--- config.mk ---
export PLATFORM = ihp-sg13g2
export DESIGN_NAME = fb_pixel_writer
export DESIGN_NICKNAME = d
export VERILOG_FILES = /design/src/rtl/fb_pkg.sv /design/src/rtl/pix_fifo.sv /design/src/rtl/fb_pixel_writer.sv
export SDC_FILE = /design/constraint.sdc
export NUM_CORES = 1
export LEC_CHECK = 0
export BUFFER_PORTS_ARGS = -buffer_cell sg13g2_buf_2
export CORE_MARGIN = 20
export CORE_UTILIZATION = 40
export DETAILED_ROUTE_END_ITERATION = 8
export PLACE_DENSITY = 0.65
export SYNTH_ARGS = -nofsm -noshare
export SYNTH_HDL_FRONTEND = slang
export SYNTH_HIERARCHICAL = 1
export SYNTH_SLANG_ARGS = --single-unit
--- constraint.sdc ---
create_clock -name clk -period 2.65 [get_ports clk]
set_clock_uncertainty 0.2 [all_clocks]
set_input_delay 0.795 -clock clk [delete_from_list [all_inputs] [get_ports clk]]
set_output_delay 0.795 -clock clk [all_outputs]
set_load 0.02 [all_outputs]
--- src/rtl/fb_pkg.sv ---
// Shared types and geometry for the framebuffer pixel writer.
package fb_pkg;

  localparam int unsigned H_RES   = 160;
  localparam int unsigned V_RES   = 120;
  localparam int unsigned COLOR_W = 3;
  localparam int unsigned OFS_W   = 15;
  localparam int unsigned ADDR_W  = OFS_W + 1;
  localparam int unsigned NPIX    = H_RES * V_RES;

  typedef struct packed {
    logic [OFS_W-1:0]   ofs;
    logic [COLOR_W-1:0] color;
  } pix_req_t;

  typedef enum logic {
    IDLE,
    CLEAR
  } fsm_state_t;

  // Linear offset within one bank; caller guarantees x/y are in range.
  function automatic logic [OFS_W-1:0] pix_offset(input logic [9:0] x, input logic [9:0] y);
    return OFS_W'(20'(y) * 20'(H_RES) + 20'(x));
  endfunction

endpackage

--- src/rtl/pix_fifo.sv ---
// Synchronous FIFO of pixel requests; a push is accepted while full if a pop
// happens on the same edge.
module pix_fifo
  import fb_pkg::*;
#(
  parameter int unsigned DEPTH = 8
) (
  input  logic                     clk,
  input  logic                     reset_n,
  input  logic                     push,
  input  logic                     pop,
  input  pix_req_t                 din,
  output pix_req_t                 dout,
  output logic                     full,
  output logic                     empty,
  output logic [$clog2(DEPTH):0]   count
);

  localparam int unsigned PW = $clog2(DEPTH);

  pix_req_t      r_mem [DEPTH];
  logic [PW-1:0] r_wr_ptr;
  logic [PW-1:0] r_rd_ptr;
  logic [PW:0]   r_count;
  logic          w_do_push;
  logic          w_do_pop;

  assign empty     = (r_count == '0);
  assign full      = (r_count == (PW+1)'(DEPTH));
  assign count     = r_count;
  assign dout      = r_mem[r_rd_ptr];
  assign w_do_pop  = pop && !empty;
  assign w_do_push = push && (!full || w_do_pop);

  always_ff @(posedge clk) begin
    if (w_do_push) r_mem[r_wr_ptr] <= din;
  end

  always_ff @(posedge clk) begin
    if (!reset_n) begin
      r_wr_ptr <= '0;
      r_rd_ptr <= '0;
      r_count  <= '0;
    end else begin
      if (w_do_push) r_wr_ptr <= r_wr_ptr + PW'(1);
      if (w_do_pop)  r_rd_ptr <= r_rd_ptr + PW'(1);
      case ({w_do_push, w_do_pop})
        2'b10:   r_count <= r_count + (PW+1)'(1);
        2'b01:   r_count <= r_count - (PW+1)'(1);
        default: r_count <= r_count;
      endcase
    end
  end

endmodule

--- src/rtl/fb_pixel_writer.sv ---
// Pixel-write consumer: buffers plots, writes them to the back bank of a
// double-buffered framebuffer, and runs back-bank clears and bank swaps.
module fb_pixel_writer
  import fb_pkg::*;
#(
  parameter int unsigned FIFO_DEPTH = 8
) (
  input  logic               clk,
  input  logic               reset_n,
  input  logic [9:0]         x,
  input  logic [9:0]         y,
  input  logic [COLOR_W-1:0] color,
  input  logic               plot,
  input  logic               clear_req,
  input  logic [COLOR_W-1:0] clear_color,
  input  logic               swap_req,
  output logic [ADDR_W-1:0]  mem_addr,
  output logic [COLOR_W-1:0] mem_data,
  output logic               mem_we,
  output logic               front_bank,
  output logic               busy,
  output logic               clear_done,
  output logic               swap_done,
  output logic               overflow
);

  localparam int unsigned CW = $clog2(FIFO_DEPTH) + 1;

  fsm_state_t         r_state, w_state_nxt;
  logic [OFS_W-1:0]   r_ofs_cnt, w_ofs_nxt;
  logic [ADDR_W-1:0]  r_mem_addr, w_addr_nxt;
  logic [COLOR_W-1:0] r_mem_data, w_data_nxt;
  logic               r_mem_we, w_we_nxt;
  logic               r_front_bank, w_front_nxt;
  logic               r_clear_done, w_clear_done_nxt;
  logic               r_swap_done, w_swap_done_nxt;
  logic               r_clear_pend, w_clear_pend_nxt;
  logic               r_swap_pend, w_swap_pend_nxt;
  logic [COLOR_W-1:0] r_clear_color;
  logic [COLOR_W-1:0] r_active_color, w_active_color_nxt;
  logic               r_overflow;

  logic               w_in_range;
  logic               w_push;
  logic               w_pop;
  logic               w_drop;
  logic               w_full;
  logic               w_empty;
  logic [CW-1:0]      w_count;
  pix_req_t           w_din;
  pix_req_t           w_dout;

  assign w_in_range = (x < 10'(H_RES)) && (y < 10'(V_RES));
  assign w_din      = '{ofs: pix_offset(x, y), color: color};
  assign w_push     = plot && w_in_range;
  // Pop condition must match the IDLE write branch below exactly.
  assign w_pop      = (r_state == IDLE) && !r_clear_pend && !w_empty;
  assign w_drop     = w_push && w_full && !w_pop;

  pix_fifo #(
    .DEPTH (FIFO_DEPTH)
  ) u_fifo (
    .clk     (clk),
    .reset_n (reset_n),
    .push    (w_push),
    .pop     (w_pop),
    .din     (w_din),
    .dout    (w_dout),
    .full    (w_full),
    .empty   (w_empty),
    .count   (w_count)
  );

  always_comb begin
    w_state_nxt        = r_state;
    w_ofs_nxt          = r_ofs_cnt;
    w_addr_nxt         = r_mem_addr;
    w_data_nxt         = r_mem_data;
    w_we_nxt           = 1'b0;
    w_front_nxt        = r_front_bank;
    w_clear_done_nxt   = 1'b0;
    w_swap_done_nxt    = 1'b0;
    w_clear_pend_nxt   = r_clear_pend;
    w_swap_pend_nxt    = r_swap_pend;
    w_active_color_nxt = r_active_color;

    case (r_state)
      IDLE: begin
        if (r_clear_pend) begin
          w_clear_pend_nxt   = 1'b0;
          w_ofs_nxt          = '0;
          w_active_color_nxt = r_clear_color;
          w_state_nxt        = CLEAR;
        end else if (!w_empty) begin
          w_we_nxt   = 1'b1;
          w_addr_nxt = {~r_front_bank, w_dout.ofs};
          w_data_nxt = w_dout.color;
        end else if (r_swap_pend) begin
          w_front_nxt     = ~r_front_bank;
          w_swap_done_nxt = 1'b1;
          w_swap_pend_nxt = 1'b0;
        end
      end
      CLEAR: begin
        if (r_ofs_cnt == OFS_W'(NPIX)) begin
          w_clear_done_nxt = 1'b1;
          w_state_nxt      = IDLE;
        end else begin
          w_we_nxt   = 1'b1;
          w_addr_nxt = {~r_front_bank, r_ofs_cnt};
          w_data_nxt = r_active_color;
          w_ofs_nxt  = r_ofs_cnt + OFS_W'(1);
        end
      end
      default: w_state_nxt = IDLE;
    endcase

    // New requests land after consumption so a same-edge request is kept.
    if (clear_req) w_clear_pend_nxt = 1'b1;
    if (swap_req)  w_swap_pend_nxt  = 1'b1;
  end

  always_ff @(posedge clk) begin
    if (!reset_n) begin
      r_state        <= IDLE;
      r_ofs_cnt      <= '0;
      r_mem_addr     <= '0;
      r_mem_data     <= '0;
      r_mem_we       <= 1'b0;
      r_front_bank   <= 1'b0;
      r_clear_done   <= 1'b0;
      r_swap_done    <= 1'b0;
      r_clear_pend   <= 1'b0;
      r_swap_pend    <= 1'b0;
      r_clear_color  <= '0;
      r_active_color <= '0;
      r_overflow     <= 1'b0;
    end else begin
      r_state        <= w_state_nxt;
      r_ofs_cnt      <= w_ofs_nxt;
      r_mem_addr     <= w_addr_nxt;
      r_mem_data     <= w_data_nxt;
      r_mem_we       <= w_we_nxt;
      r_front_bank   <= w_front_nxt;
      r_clear_done   <= w_clear_done_nxt;
      r_swap_done    <= w_swap_done_nxt;
      r_clear_pend   <= w_clear_pend_nxt;
      r_swap_pend    <= w_swap_pend_nxt;
      r_active_color <= w_active_color_nxt;
      r_overflow     <= r_overflow | w_drop;
      if (clear_req) r_clear_color <= clear_color;
    end
  end

  assign mem_addr   = r_mem_addr;
  assign mem_data   = r_mem_data;
  assign mem_we     = r_mem_we;
  assign front_bank = r_front_bank;
  assign clear_done = r_clear_done;
  assign swap_done  = r_swap_done;
  assign overflow   = r_overflow;
  assign busy       = (r_state != IDLE) || (w_count != '0) || r_clear_pend || r_swap_pend;

endmodule

; After elaboration in Yosys (flattened, before gate mapping)
; Memory sizes are Yosys's and may differ from the RTL's. A register that Yosys moved wholly into a read port is not among the register bits.
; Cells that the tools add are included.
[totals]
register_bits = 58
mem_bits_rw = 144
in_bits = 31
wordCells = 100
memories = 1
[mem_list]
columns = memory, depth, width, read_ports, rd_clocked_by_memory_dff, write_ports, line_no
row1 = u_fifo.r_mem, 8, 18, 1, 1, 1, pix_fifo.sv:21  ; pix_req_t r_mem [DEPTH];
[classes]
n_addsub = 6
multipliers = 1
magnitude_cmp = 2
eq_ne = 11
muxes = 30
n_bitwise = 6
n_reduce_logical = 27
[ops]
columns = operator, n
row1 = $mux W16, 3
row2 = $pmux W16 S2, 1
row3 = $mux W15, 2
row4 = $pmux W15 S2, 1
row5 = $add A15 B1 Y15 const B, 1
row6 = $add A15 B10 Y15, 1
row7 = $eq A15 B15 Y1 const B, 1
row8 = $mux W3, 5
row9 = $mux W1, 14
row10 = $ne A2 B2 Y1 const B, 7
row11 = $lt A10 B7 Y1 const B, 1
row12 = $lt A10 B8 Y1 const B, 1
row13 = $mul A10 B3 Y10 const B, 1
row14 = $logic_and A1 B1 Y1, 8
row15 = $pmux W4 S2, 1
row16 = $add A3 B1 Y3 const B, 2
row17 = $pmux W3 S2, 1
row18 = $reduce_and A2 Y1, 3
row19 = $reduce_and A3 Y1, 2
row20 = $not A1 Y1, 5
row21 = $add A4 B1 Y4 const B, 1
row22 = $eq A4 B4 Y1 const B, 1
row23 = $logic_not A1 Y1, 4
row24 = $logic_not A4 Y1, 1
row25 = other kinds (10), 15

; Depth between registers and ports, before layout
; Gate-level depths: netlist of the first run.
[depth]
depth_word = 8
depth_mapped = 12
ltp_nobuf = 9

; Modules after synthesis
; The synthesis of the first run kept the hierarchy.
[modules_own_cells]
columns = module, instances, cells_each, area_each_um2, seq_area_each_um2
row1 = pix_fifo, 1, 480, 13524.5, 7691.2
row2 = fb_pixel_writer, 1, 386, 5639.0, 2351.5

; Least setup slack after synthesis of the first run
; Ideal clock, no wire load.
[synth_timing]
kind = input to register
start = input port y[2]
end = memory u_fifo/r_mem[5][17] in the netlist's numbering
t_arrival_ns = 2.155
required_ns = 2.331
path_slack_ns = 0.177
path_stages = 12
cell_sequence = buf_4 > nand2b_1 > a22oi_1 > nor3_1 > a221oi_1 > a21o_1 > buf_4 > nand2_2 > mux2_1 > a221oi_1 > buf_1 > mux2_2
[synth_rtl]
columns = item, line_no
row1 = start: declaration, fb_pixel_writer.sv:11  ; input logic [9:0] y,
row2 = end: declaration, pix_fifo.sv:21

==> results of run 1 <==
==> worst max-delay path, cell delays in order <==
cell,delay (ns)
sg13g2_buf_2,0.11
sg13g2_buf_2,0.12
sg13g2_nor2_1,0.05
sg13g2_or3_1,0.13
sg13g2_a221oi_1,0.18
sg13g2_or2_1,0.12
sg13g2_a21o_1,0.18
sg13g2_a22oi_1,0.10
sg13g2_nor3_1,0.13
sg13g2_xnor2_1,0.28
sg13g2_mux2_2,0.18
==> power by group through the flow <==
stage / clock network [mW] / logic (mW) / registers [mW]
floorplan: 0 / 0.338 / 4.36
global placement: 0 / 0.452 / 4.36
detailed placement: 0 / 0.457 / 4.36
CTS: 2.62 / 0.459 / 4.32
global route: 2.73 / 0.515 / 4.33
finish: 2.59 / 0.456 / 4.32
==> metal layers <==
layer | GRT usage, % | wire length, um | vias up
Metal2 | 15.69 | 17350 | 3057
Metal3 | 10.52 | 14640 | 72
Metal5 | 0 | 0 | -
Metal1 | - | - | 3674
Metal4 | 0.05859 | 377 | 0
==> layout make-up <==
type                            instances  area (um^2)
Sequential cell                       205        10040
Tie cell                              205         1488
Multi-Input combinational cell        567         8002
Clock buffer                           34         1412
Timing Repair Buffer                  141         1225
Inverter                               21        114.3
Fill cell                            2641        24770
==> sequential cells by signal, summed over array words and instances (netlist names), named ones only <==
signal,count
u_fifo/r_mem,144
mem_addr,16
r_ofs_cnt,15
u_fifo/count,4
mem_data,3
r_active_color,3
r_clear_color,3
u_fifo/r_rd_ptr,3
u_fifo/r_wr_ptr,3
clear_done,1
front_bank,1
mem_we,1
overflow,1
r_clear_pend,1
r_state,1
r_swap_pend,1
swap_done,1
==> placed cells by master (no fill, tap or decap), types with 10 or more instances in the layout <==
master / synthesis / final
sg13g2_tiehi: 2 / 205
sg13g2_buf_16: 2 / 28
sg13g2_and2_1: 22 / 22
sg13g2_mux4_1: 36 / 36
sg13g2_a21oi_1: 63 / 63
sg13g2_inv_1: 21 / 21
sg13g2_nor2b_1: 10 / 10
sg13g2_dfrbpq_1: 205 / 205
sg13g2_o21ai_1: 18 / 18
sg13g2_nor3_1: 16 / 16
sg13g2_nand2_1: 29 / 29
sg13g2_buf_1: 26 / 65
sg13g2_buf_2: 19 / 71
sg13g2_nor2_1: 79 / 79
sg13g2_buf_8: 21 / 10
sg13g2_mux2_1: 153 / 153
sg13g2_nand4_1: 10 / 10
sg13g2_xor2_1: 13 / 13
sg13g2_nand2b_1: 11 / 11
sg13g2_xnor2_1: 21 / 21
sg13g2_mux2_2: 18 / 18
==> path summary, 6_finish.rpt <==
kind	from	slack (ns)	endpoint	cells past startpoint
setup / recovery	y[1]	0.25	u_fifo/r_mem[5][15]	11
hold reg to reg	mem_addr[6]	0.11	mem_addr[6]	2
hold / removal	mem_addr[6]	0.11	mem_addr[6]	2
setup reg to reg	r_ofs_cnt[12]	0.60	mem_addr[13]	9
==> logic make-up (layout without fill, tap and decap cells) <==
kind of cell              count (synthesis)  after routing  share of synthesized area (%)
AOI/OAI and AO/OA                       103            103                          5.339
buffers and inverters                    92            196                          5.766
DFF                                     205            205                          52.41
other                                     2            205                        0.07574
muxes                                   207            207                          23.52
xor gates and xnor gates                 34             34                          2.575
and+or+nand+nor                         223            223                          10.32
==> key figures, run 1 <==
Flow run
  • Number of max-capacitance violations reported: 0

Cells and area
  • Share of the core filled with cells in the final layout: 47.35%
  • Antenna diodes: 0
  • Share of final-layout standard cells stronger than drive strength 1: 11.59%
  • Final Non-Filler Cells: 1173
  • Post-layout instance area: 22280 um^2
  • P&R area growth vs syn: 16.28%
  • Count of nets after finishing: 1203

Worst setup path
  • Critical path endpoint category: register
  • Crit Path Max Fanout: 8
  • Critical path start-end classification: in -> reg
  • Crit start category: input pin
  • Signal arrival time at the worst endpoint: 2.38 ns
  • Crit path required time: 2.63 ns

Synthesis
  • Number of unique standard cell types used by synthesis: 39
  • Seq cells post-synth: 205
  • Post-synth top cells: sg13g2_dfrbpq_1 (205), sg13g2_mux2_1 (153), sg13g2_nor2_1 (79)
  • Synth top area share: 52.41%
  • Cell accounting for the most synthesized area: sg13g2_dfrbpq_1
  • Number of warnings reported in the yosys synthesis log: 4
  • Cell area after technology mapping: 19160 um^2
  • Most instantiated flip-flop cell in the synthesis netlist: sg13g2_dfrbpq_1
  • Per-instance average area after synthesis: 22.13 um^2
  • Sequential element share of the synthesized area: 52.41%
  • Synth Instances: 866
  • Main area contributors after synthesis: sg13g2_dfrbpq_1 (52%), sg13g2_mux2_1 (14%), sg13g2_mux4_1 (7.2%)
  • Most repeated cell in the gate-level netlist after synthesis: sg13g2_dfrbpq_1

Timing
  • Achievable clock frequency: 416.6 MHz
  • Final hold vios: 0
  • Endpoints failing setup: 0
  • Final Hold Slack: 0.1056 ns
  • Worst slew slack as a fraction of its limit: 83.32%
  • Setup slack of the critical path after layout: 0.2497 ns
  • Final period utilization: 90.58%
  • Setup repair after global routing missed its margin: no
  • Max-fanout violation count: 0
  • Max Slew Vio Count: 0
  • Setup TNS: 0 ns
  • Minimum clock period after layout: 2.400 ns
  • Slew @ Worst Pin: 0.4183 ns

Route
  • Overall routed net length: 32360 um
  • Post-route DRC: 0
  • Routed WL per cell: 27.59 um
  • Count of TritonRoute iterations in the first routing pass: 4
  • Initial DRC Count: 280
  • Number of nets still failing antenna checks after routing: 0
  • Post-DR vias/cell: 5.800
  • Via total after detailed routing: 6803

Clock tree
  • Cell at the root of the clock tree: sg13g2_buf_8
  • Clock transition at the registers of the reported paths: 0.03 ns
  • Resized Gates After CTS: 0
  • H-tree levels: 2
  • TritonCTS Buffers: 31
  • Worst skew pair latency: 0.30 ns
  • TritonCTS clock tree: done
  • Setup fix buffers added after clock tree synthesis: 0
  • CTS Hold Buffers Added: 0
  • Maximum buffer depth of the clock tree: 3
  • TritonCTS Sinks: 205

Power
  • Portion of total power attributed to the clock network: 35.2%
  • Overall power consumption: 7.372 mW
  • Power dissipated by switching net loads: 1.191 mW
  • Switching share of power: 16.16%
  • Portion of total power attributed to combinational logic: 6.2%
  • Int Power: 6.179 mW
  • Leakage component of the power: 1678 nW
  • Worst vdd rail ir drop: 5.723 mV
  • Cell Pwr Density: 330.8 nW/um^2
  • Fraction of power consumed by sequential logic: 58.6%

Global route
  • Largest net degree at the start of global routing: 9
  • Number of global-route vias before repair: 7419
  • Overall global routing resource usage: 6.437%
  • Initial antenna violation count: 0
  • Wire length of the first global-routing pass: 50500 um
  • Total congestion overflow after global routing: 0

Die
  • Standard cell core area: 47060 um^2
  • Total I/O pin count: 56
  • Width of the die: 258.9 um
  • Die area: 67020 um^2
  • Initial standard-cell utilization of the core: 40.72%
  • Well-tap cell count: 0
  • Height of the chip: 258.9 um
  • Row count: 57

Placement
  • Placed inst area: 20870 um^2
  • Worst setup timing slack at the placement stage: -0.06551 ns
  • Placed insts: 1139
  • Weighted congestion at the end of routability-driven global placement: 0.4881
  • Post-DP HPWL: 24290 um
  • Number of buffers inserted by port buffering: 55

Worst hold path
  • Worst hold-check path type: reg -> reg

Outcome
  • Status: completed
Power figures use the tool's default switching activity.
==> run 2, diff against run 1 <==
==> constraint.sdc (replaced) <==
create_clock -name clk -period 2.79 [get_ports clk]
set_clock_uncertainty 0.2 [all_clocks]
set_input_delay 0.837 -clock clk [delete_from_list [all_inputs] [get_ports clk]]
set_output_delay 0.837 -clock clk [all_outputs]
set_load 0.02 [all_outputs]
==> run 2 against run 1 <==
  * Via count grew 0.47%
  * Die area is the same
  * Worst hold slack lost 0.0066 ns
  * Combinational power shrank 4.8%
  * Largest cell class unchanged
==> key figures, run 2 (synthesis gave the netlist of run 1 again) <==
Worst setup path
  • Cell with the largest stage delay on the worst path: sg13g2_a221oi_1
  • Crit path depth: 12 (+1)
  • Crit Path Max Fanout: 8 (unchanged)
  • Stage delay of the slowest cell on the critical path: 0.40 ns (+0.12 ns)
  • Kind of cell with the highest combined delay on the critical path: compound AO/OA/AOI/OAI gates
  • Signal arrival time at the worst endpoint: 2.51 ns (+0.13 ns)
  • Crit path required time: 2.77 ns (+0.14 ns)
  • Buffering stage count on the worst path with inverters included: 3 (+1)
  • Crit start category: input pin
  • Path depth of the worst reg2reg path: 10 (+1)
  • Critical path start-end classification: in -> reg
  • Sequence of cells on the critical path: buf_2 -> buf_1 -> a21o_1 -> a221oi_1 -> buf_1 -> nor2_1 -> a22oi_1 -> nor2b_2 -> nand2_2 -> mux2_1 -> a221oi_1 -> mux2_2
  • Critical path endpoint category: register

Clock tree
  • H-tree levels: 2 (unchanged)
  • TritonCTS Buffers: 31 (unchanged)
  • TritonCTS clock tree: done
  • Maximum buffer depth of the clock tree: 3 (unchanged)
  • Resized Gates After CTS: 0 (unchanged)
  • Clock transition at the registers of the reported paths: 0.03 ns (about the same)
  • Setup fix buffers added after clock tree synthesis: 0 (unchanged)
  • CTS Hold Buffers Added: 0 (unchanged)
  • TritonCTS Sinks: 205 (unchanged)
  • Cell at the root of the clock tree: sg13g2_buf_8
  • Worst skew pair latency: 0.30 ns (about the same)

Placement
  • Post-DP HPWL: 24510 um (+0.90%)
  • Number of buffers inserted by port buffering: 55 (unchanged)
  • Worst setup timing slack at the placement stage: -0.06254 ns (+0.002975 ns)
  • Weighted congestion at the end of routability-driven global placement: 0.4893 (+0.25%)
  • Placed inst area: 20880 um^2 (about the same)

Die
  • Height of the chip: 258.9 um (unchanged)
  • Width of the die: 258.9 um (unchanged)
  • Initial standard-cell utilization of the core: 40.72% (unchanged)
  • Well-tap cell count: 0 (unchanged)
  • Row count: 57 (unchanged)
  • Standard cell core area: 47060 um^2 (unchanged)
  • Die area: 67020 um^2 (unchanged)
  • Total I/O pin count: 56 (unchanged)

Cells and area
  • Register containing the most flip-flops in the final layout: u_fifo/r_mem
  • Max FFs per register: 144 (unchanged)
  • Share of the core filled with cells in the final layout: 47.37% (about the same)
  • Most frequent cells in the layout: sg13g2_dfrbpq_1 (205), sg13g2_tiehi (205), sg13g2_mux2_1 (153)
  • Post-layout instance area: 22290 um^2 (about the same)
  • Share of final-layout standard cells stronger than drive strength 1: 11.62% (+0.030 points)
  • Antenna diodes: 0 (unchanged)
  • Count of nets after finishing: 1200 (-0.25%)
  • P&R area growth vs syn: 16.32% (about the same)
  • Number of filler cells placed in the layout: 2652 (+0.42%)

Route
  • Post-DR vias/cell: 5.842 (+0.73%)
  • Via total after detailed routing: 6835 (+0.47%)
  • Number of nets still failing antenna checks after routing: 0 (unchanged)
  • Routed WL per cell: 27.54 um (-0.17%)
  • Metal3 Wirelength: 14330 um (-2.1%)
  • Post-route DRC: 0 (unchanged)
  • Count of TritonRoute iterations in the first routing pass: 4 (unchanged)
  • Initial DRC Count: 295 (+5.4%)
  • Wire length on Metal2: 17440 um (+0.51%)
  • Overall routed net length: 32220 um (-0.43%)
  • Metal4 wirelength from detailed routing: 458 um (+21%)

Power
  • Leakage component of the power: 1678 nW (about the same)
  • Cell Pwr Density: 313.5 nW/um^2 (-5.2%)
  • Worst vdd rail ir drop: 3.349 mV (-41%)
  • Overall power consumption: 6.988 mW (-5.2%)

Global route
  • Initial antenna violation count: 0 (unchanged)
  • Number of global-route vias before repair: 7417 (-0.027%)
  • Overall global routing resource usage: 6.415% (-0.022 points)
  • Wire length of the first global-routing pass: 50380 um (-0.24%)
  • Largest net degree at the start of global routing: 9 (unchanged)
  • Total congestion overflow after global routing: 0 (unchanged)

Timing
  • Minimum clock period after layout: 2.535 ns
  • Final hold vios: 0 (unchanged)
  • Achievable clock frequency: 394.5 MHz
  • Setup slack of the critical path after layout: 0.2550 ns (+0.005316 ns)
  • Setup repair after global routing missed its margin: no
  • Max-fanout violation count: 0 (unchanged)
  • Final period utilization: 90.86%
  • Max Slew Vio Count: 0 (unchanged)
  • Slew @ Worst Pin: 0.4520 ns (+0.03374 ns)
  • Worst slew slack as a fraction of its limit: 81.97% (-1.3 points)
  • Endpoints failing setup: 0 (unchanged)

Worst hold path
  • Hold Path Depth: 2 (unchanged)
  • Worst hold-check path type: reg -> reg

Outcome
  • Status: completed

Flow run
  • Number of max-capacitance violations reported: 0 (unchanged)
==> run 2: changes by cell type in the layout (fill, tap and decap cells not counted) <==
cell / previous run / this run
sg13g2_buf_8: 10 / 11
sg13g2_buf_1: 65 / 62
sg13g2_buf_4: 1 / 4
sg13g2_buf_2: 71 / 67
==> run 2: path summary, 6_finish.rpt <==
kind,from,endpoint,slack [ns]
max,y[3],u_fifo/r_mem[5][17],0.26
max reg2reg,r_ofs_cnt[12],mem_addr[14],0.75
min reg2reg,mem_addr[7],mem_addr[7],0.1
min,mem_addr[7],mem_addr[7],0.1
==> run 2: layer usage <==
metal	part of all wire, %	GRT usage, %	vias to the layer above
Metal3	44	10.31	75
Metal5	0	0	-
Metal4	1.4	0	0
Metal1	-	-	3667
Metal2	54	15.91	3093
==> run 2: final cells by class <==
class | instances | area [um^2] | area share [%]
clock buffers | 34 | 1412 | 6.332
inverters | 21 | 114.3 | 0.5128
tie cells | 205 | 1488 | 6.674
repair buffers | 138 | 1234 | 5.535
multi-input cells | 567 | 8002 | 35.89
flip-flops and latches | 205 | 10040 | 45.05
==> run 2: worst min-delay path, cell delays in order (launching register included) <==
cell and delay [ns]:
sg13g2_dfrbpq_1 0.17, sg13g2_a21oi_1 0.06, sg13g2_nor2_1 0.03
==> run 2: power by group <==
group / switching (mW) / internal, mW
clock network: 0.840 / 1.61
registers: 0.0266 / 4.08
logic: 0.250 / 0.184
==> run 2: stage by stage <==
stage,setup TNS [ns],hold WS [ns],cells
after global placement,-0.2015,0.09653,1136
after global routing,0,0.1216,1170
final,0,0.09897,1170
after CTS,0,0.1015,1170
after floorplan,0,0.08065,1069
after detailed placement,-0.4438,0.09422,1136
==> run 3, diff against run 2 <==
--- a/config.mk
+++ b/config.mk
@@ -6,6 +6,7 @@
 export NUM_CORES = 1
 export LEC_CHECK = 0
 export BUFFER_PORTS_ARGS = -buffer_cell sg13g2_buf_2
+export CORE_ASPECT_RATIO = 0.75
 export CORE_MARGIN = 20
 export CORE_UTILIZATION = 40
 export DETAILED_ROUTE_END_ITERATION = 8
==> run 3 against run 2 <==
  * Final area shrank 0.22%
  * Combinational power grew 2%
  * Worst hold slack gained 0.0016 ns
  * Die area grew 0.27%
  * Routed wire length shrank 0.66%
  * First-iteration DRC count shrank 2.7%
  * Register-to-register slack gained 0.10 ns
  * Clock power is essentially flat
  * Non-clock buffer count shrank 4
  * Largest power group unchanged
==> key figures, run 3 (synthesis gave the netlist of run 1 again) <==
Route
  • Post-route DRC: 0 (unchanged)
  • Routed WL per cell: 27.45 um (-0.32%)
  • Number of nets still failing antenna checks after routing: 0 (unchanged)
  • Via total after detailed routing: 6726 (-1.6%)
  • Metal3 Wirelength: 15060 um (+5.1%)
  • Wire length on Metal2: 16580 um (-4.9%)
  • Initial DRC Count: 287 (-2.7%)
  • Overall routed net length: 32010 um (-0.66%)
  • Post-DR vias/cell: 5.768 (-1.3%)
  • Metal4 wirelength from detailed routing: 374 um (-18%)
  • Count of TritonRoute iterations in the first routing pass: 4 (unchanged)

Cells and area
  • Post-layout instance area: 22240 um^2 (-0.22%)
  • Share of the core filled with cells in the final layout: 47.56% (+0.19 points)
  • Multi-input gate area in the final layout: 8002 um^2 (unchanged)
  • Register containing the most flip-flops in the final layout: u_fifo/r_mem
  • Count of nets after finishing: 1196 (-0.33%)
  • Most frequent cells in the layout: sg13g2_dfrbpq_1 (205), sg13g2_tiehi (205), sg13g2_mux2_1 (153)
  • Seq. cell area: 10040 um^2 (unchanged)
  • Share of final-layout standard cells stronger than drive strength 1: 11.66% (+0.040 points)
  • Final Non-Filler Cells: 1166 (-0.34%)
  • Antenna diodes: 0 (unchanged)
  • Max FFs per register: 144 (unchanged)
  • Number of filler cells placed in the layout: 2620 (-1.2%)
  • P&R area growth vs syn: 16.07%

Clock tree
  • TritonCTS clock tree: done
  • Worst skew pair latency: 0.30 ns (about the same)
  • Cell at the root of the clock tree: sg13g2_buf_8
  • TritonCTS Sinks: 205 (unchanged)
  • CTS Hold Buffers Added: 0 (unchanged)
  • Clock transition at the registers of the reported paths: 0.03 ns (about the same)
  • H-tree levels: 2 (unchanged)
  • Maximum buffer depth of the clock tree: 3 (unchanged)
  • Setup fix buffers added after clock tree synthesis: 0 (unchanged)
  • Resized Gates After CTS: 0 (unchanged)
  • TritonCTS Buffers: 31 (unchanged)

Timing
  • Max Slew Vio Count: 0 (unchanged)
  • Setup repair after global routing missed its margin: no
  • Worst slew slack as a fraction of its limit: 81.73% (-0.24 points)
  • Slew @ Worst Pin: 0.4582 ns (+0.006139 ns)
  • Minimum clock period after layout: 2.554 ns (+0.01897 ns)
  • Achievable clock frequency: 391.6 MHz (-0.74%)
  • Setup TNS: 0 ns (unchanged)
  • Endpoints failing setup: 0 (unchanged)
  • Max-fanout violation count: 0 (unchanged)
  • Final hold vios: 0 (unchanged)
  • Final period utilization: 91.54% (+0.68 points)

Worst setup path
  • Sequence of cells on the critical path: buf_2 -> buf_1 -> o21ai_1 -> a21oi_1 -> nor3_1 -> a221oi_1 -> a21o_1 -> nand2_2 -> mux2_1 -> a221oi_1 -> buf_1 -> mux2_2
  • Signal arrival time at the worst endpoint: 2.53 ns (+0.02 ns)
  • Crit start category: input pin
  • Crit path required time: 2.77 ns (about the same)
  • Stage delay of the slowest cell on the critical path: 0.26 ns (-0.14 ns)
  • Worst reg-to-reg setup slack: 0.85 ns (+0.10 ns)
  • Critical path start-end classification: in -> reg
  • Cell with the largest stage delay on the worst path: sg13g2_a21o_1
  • Critical path endpoint category: register
  • Crit Path Max Fanout: 8 (unchanged)

Die
  • Total I/O pin count: 56 (unchanged)
  • Initial standard-cell utilization of the core: 40.98% (+0.25 points)
  • Width of the die: 292.7 um (+13%)
  • Height of the chip: 229.6 um (-11%)
  • Standard cell core area: 46760 um^2 (-0.62%)
  • Row count: 49 (-14%)
  • Die area: 67200 um^2 (+0.27%)
  • Well-tap cell count: 0 (unchanged)

Global route
  • Largest net degree at the start of global routing: 9 (unchanged)
  • Metal2 track utilization from global routing: 15.04% (-0.87 points)
  • Busiest grt layer: Metal2
  • Total congestion overflow after global routing: 0 (unchanged)
  • Metal4 GRT Util: 0% (unchanged)
  • Wire length of the first global-routing pass: 50030 um (-0.69%)
  • Number of global-route vias before repair: 7271 (-2.0%)
  • Overall global routing resource usage: 6.372% (-0.044 points)
  • Global-route track usage on Metal3: 10.88% (+0.57 points)
  • Initial antenna violation count: 0 (unchanged)

Placement
  • Placed inst area: 20830 um^2 (-0.23%)
  • Post-DP HPWL: 24010 um (-2.0%)
  • Weighted congestion at the end of routability-driven global placement: 0.4597 (-6.0%)
  • Number of buffers inserted by port buffering: 55 (unchanged)
  • Placed insts: 1132 (-0.35%)

Flow run
  • Number of max-capacitance violations reported: 0 (unchanged)

Power
  • Cell Pwr Density: 314.7 nW/um^2 (+0.39%)
  • Worst vdd rail ir drop: 6.811 mV (+100%)
  • Leakage component of the power: 1664 nW (-0.88%)

Outcome
  • Status: completed

Worst hold path
  • Worst hold-check path type: reg -> reg
-- run 3: cell types whose count changed in the layout (fill, tap and decap cells not counted) --
cell	previous run	this run
sg13g2_buf_1	62	58
sg13g2_buf_8	11	10
sg13g2_buf_2	67	69
sg13g2_buf_4	4	3
-- run 3: per-stage QoR --
stage | total power, mW | setup WS (ns) | hold WS (ns)
after floorplan | 4.461 | 0.2748 | 0.08065
after global placement | 4.577 | -0.03928 | 0.09205
after detailed placement | 4.581 | -0.05500 | 0.09647
after CTS | 7.043 | 0.2552 | 0.1037
after global routing | 7.199 | 0.06595 | 0.1169
final | 6.999 | 0.2360 | 0.1006
-- run 3: layout make-up --
| class | count | area share [%] |
|---|---|---|
| sequential | 205 | 45.15 |
| multi-input combinational | 567 | 35.97 |
| tie | 205 | 6.689 |
| clock buffer | 34 | 6.346 |
| timing repair buffer | 134 | 5.327 |
| inverter | 21 | 0.5139 |
-- run 3: worst paths after layout --
kind | endpoint | start | cells past startpoint
worst max-delay path | u_fifo/r_mem[5][17] | y[1] | 12
worst min-delay path | mem_addr[3] | mem_addr[3] | 2
worst max register to register | mem_addr[13] | r_ofs_cnt[12] | 10
worst min register to register | mem_addr[3] | mem_addr[3] | 2
-- run 3: report_power, final --
part | internal [mW] | switching (mW) | total (mW)
logic | 0.182 | 0.260 | 0.442
registers | 4.08 | 0.0268 | 4.11
clock network | 1.61 | 0.843 | 2.45
-- run 3: layer usage --
layer,part of all wire (%),up-vias
Metal1,-,3662
Metal2,52,2993
Metal3,47,71
Metal4,1.2,0
Metal5,0,-
-- run 3: critical path, delay by kind of cell --
family                 cells  cell delay, ns
AOI/OAI and AO/OA          5            0.84
buffers and inverters      3            0.40
muxes                      2            0.28
and+or+nand+nor            2            0.16
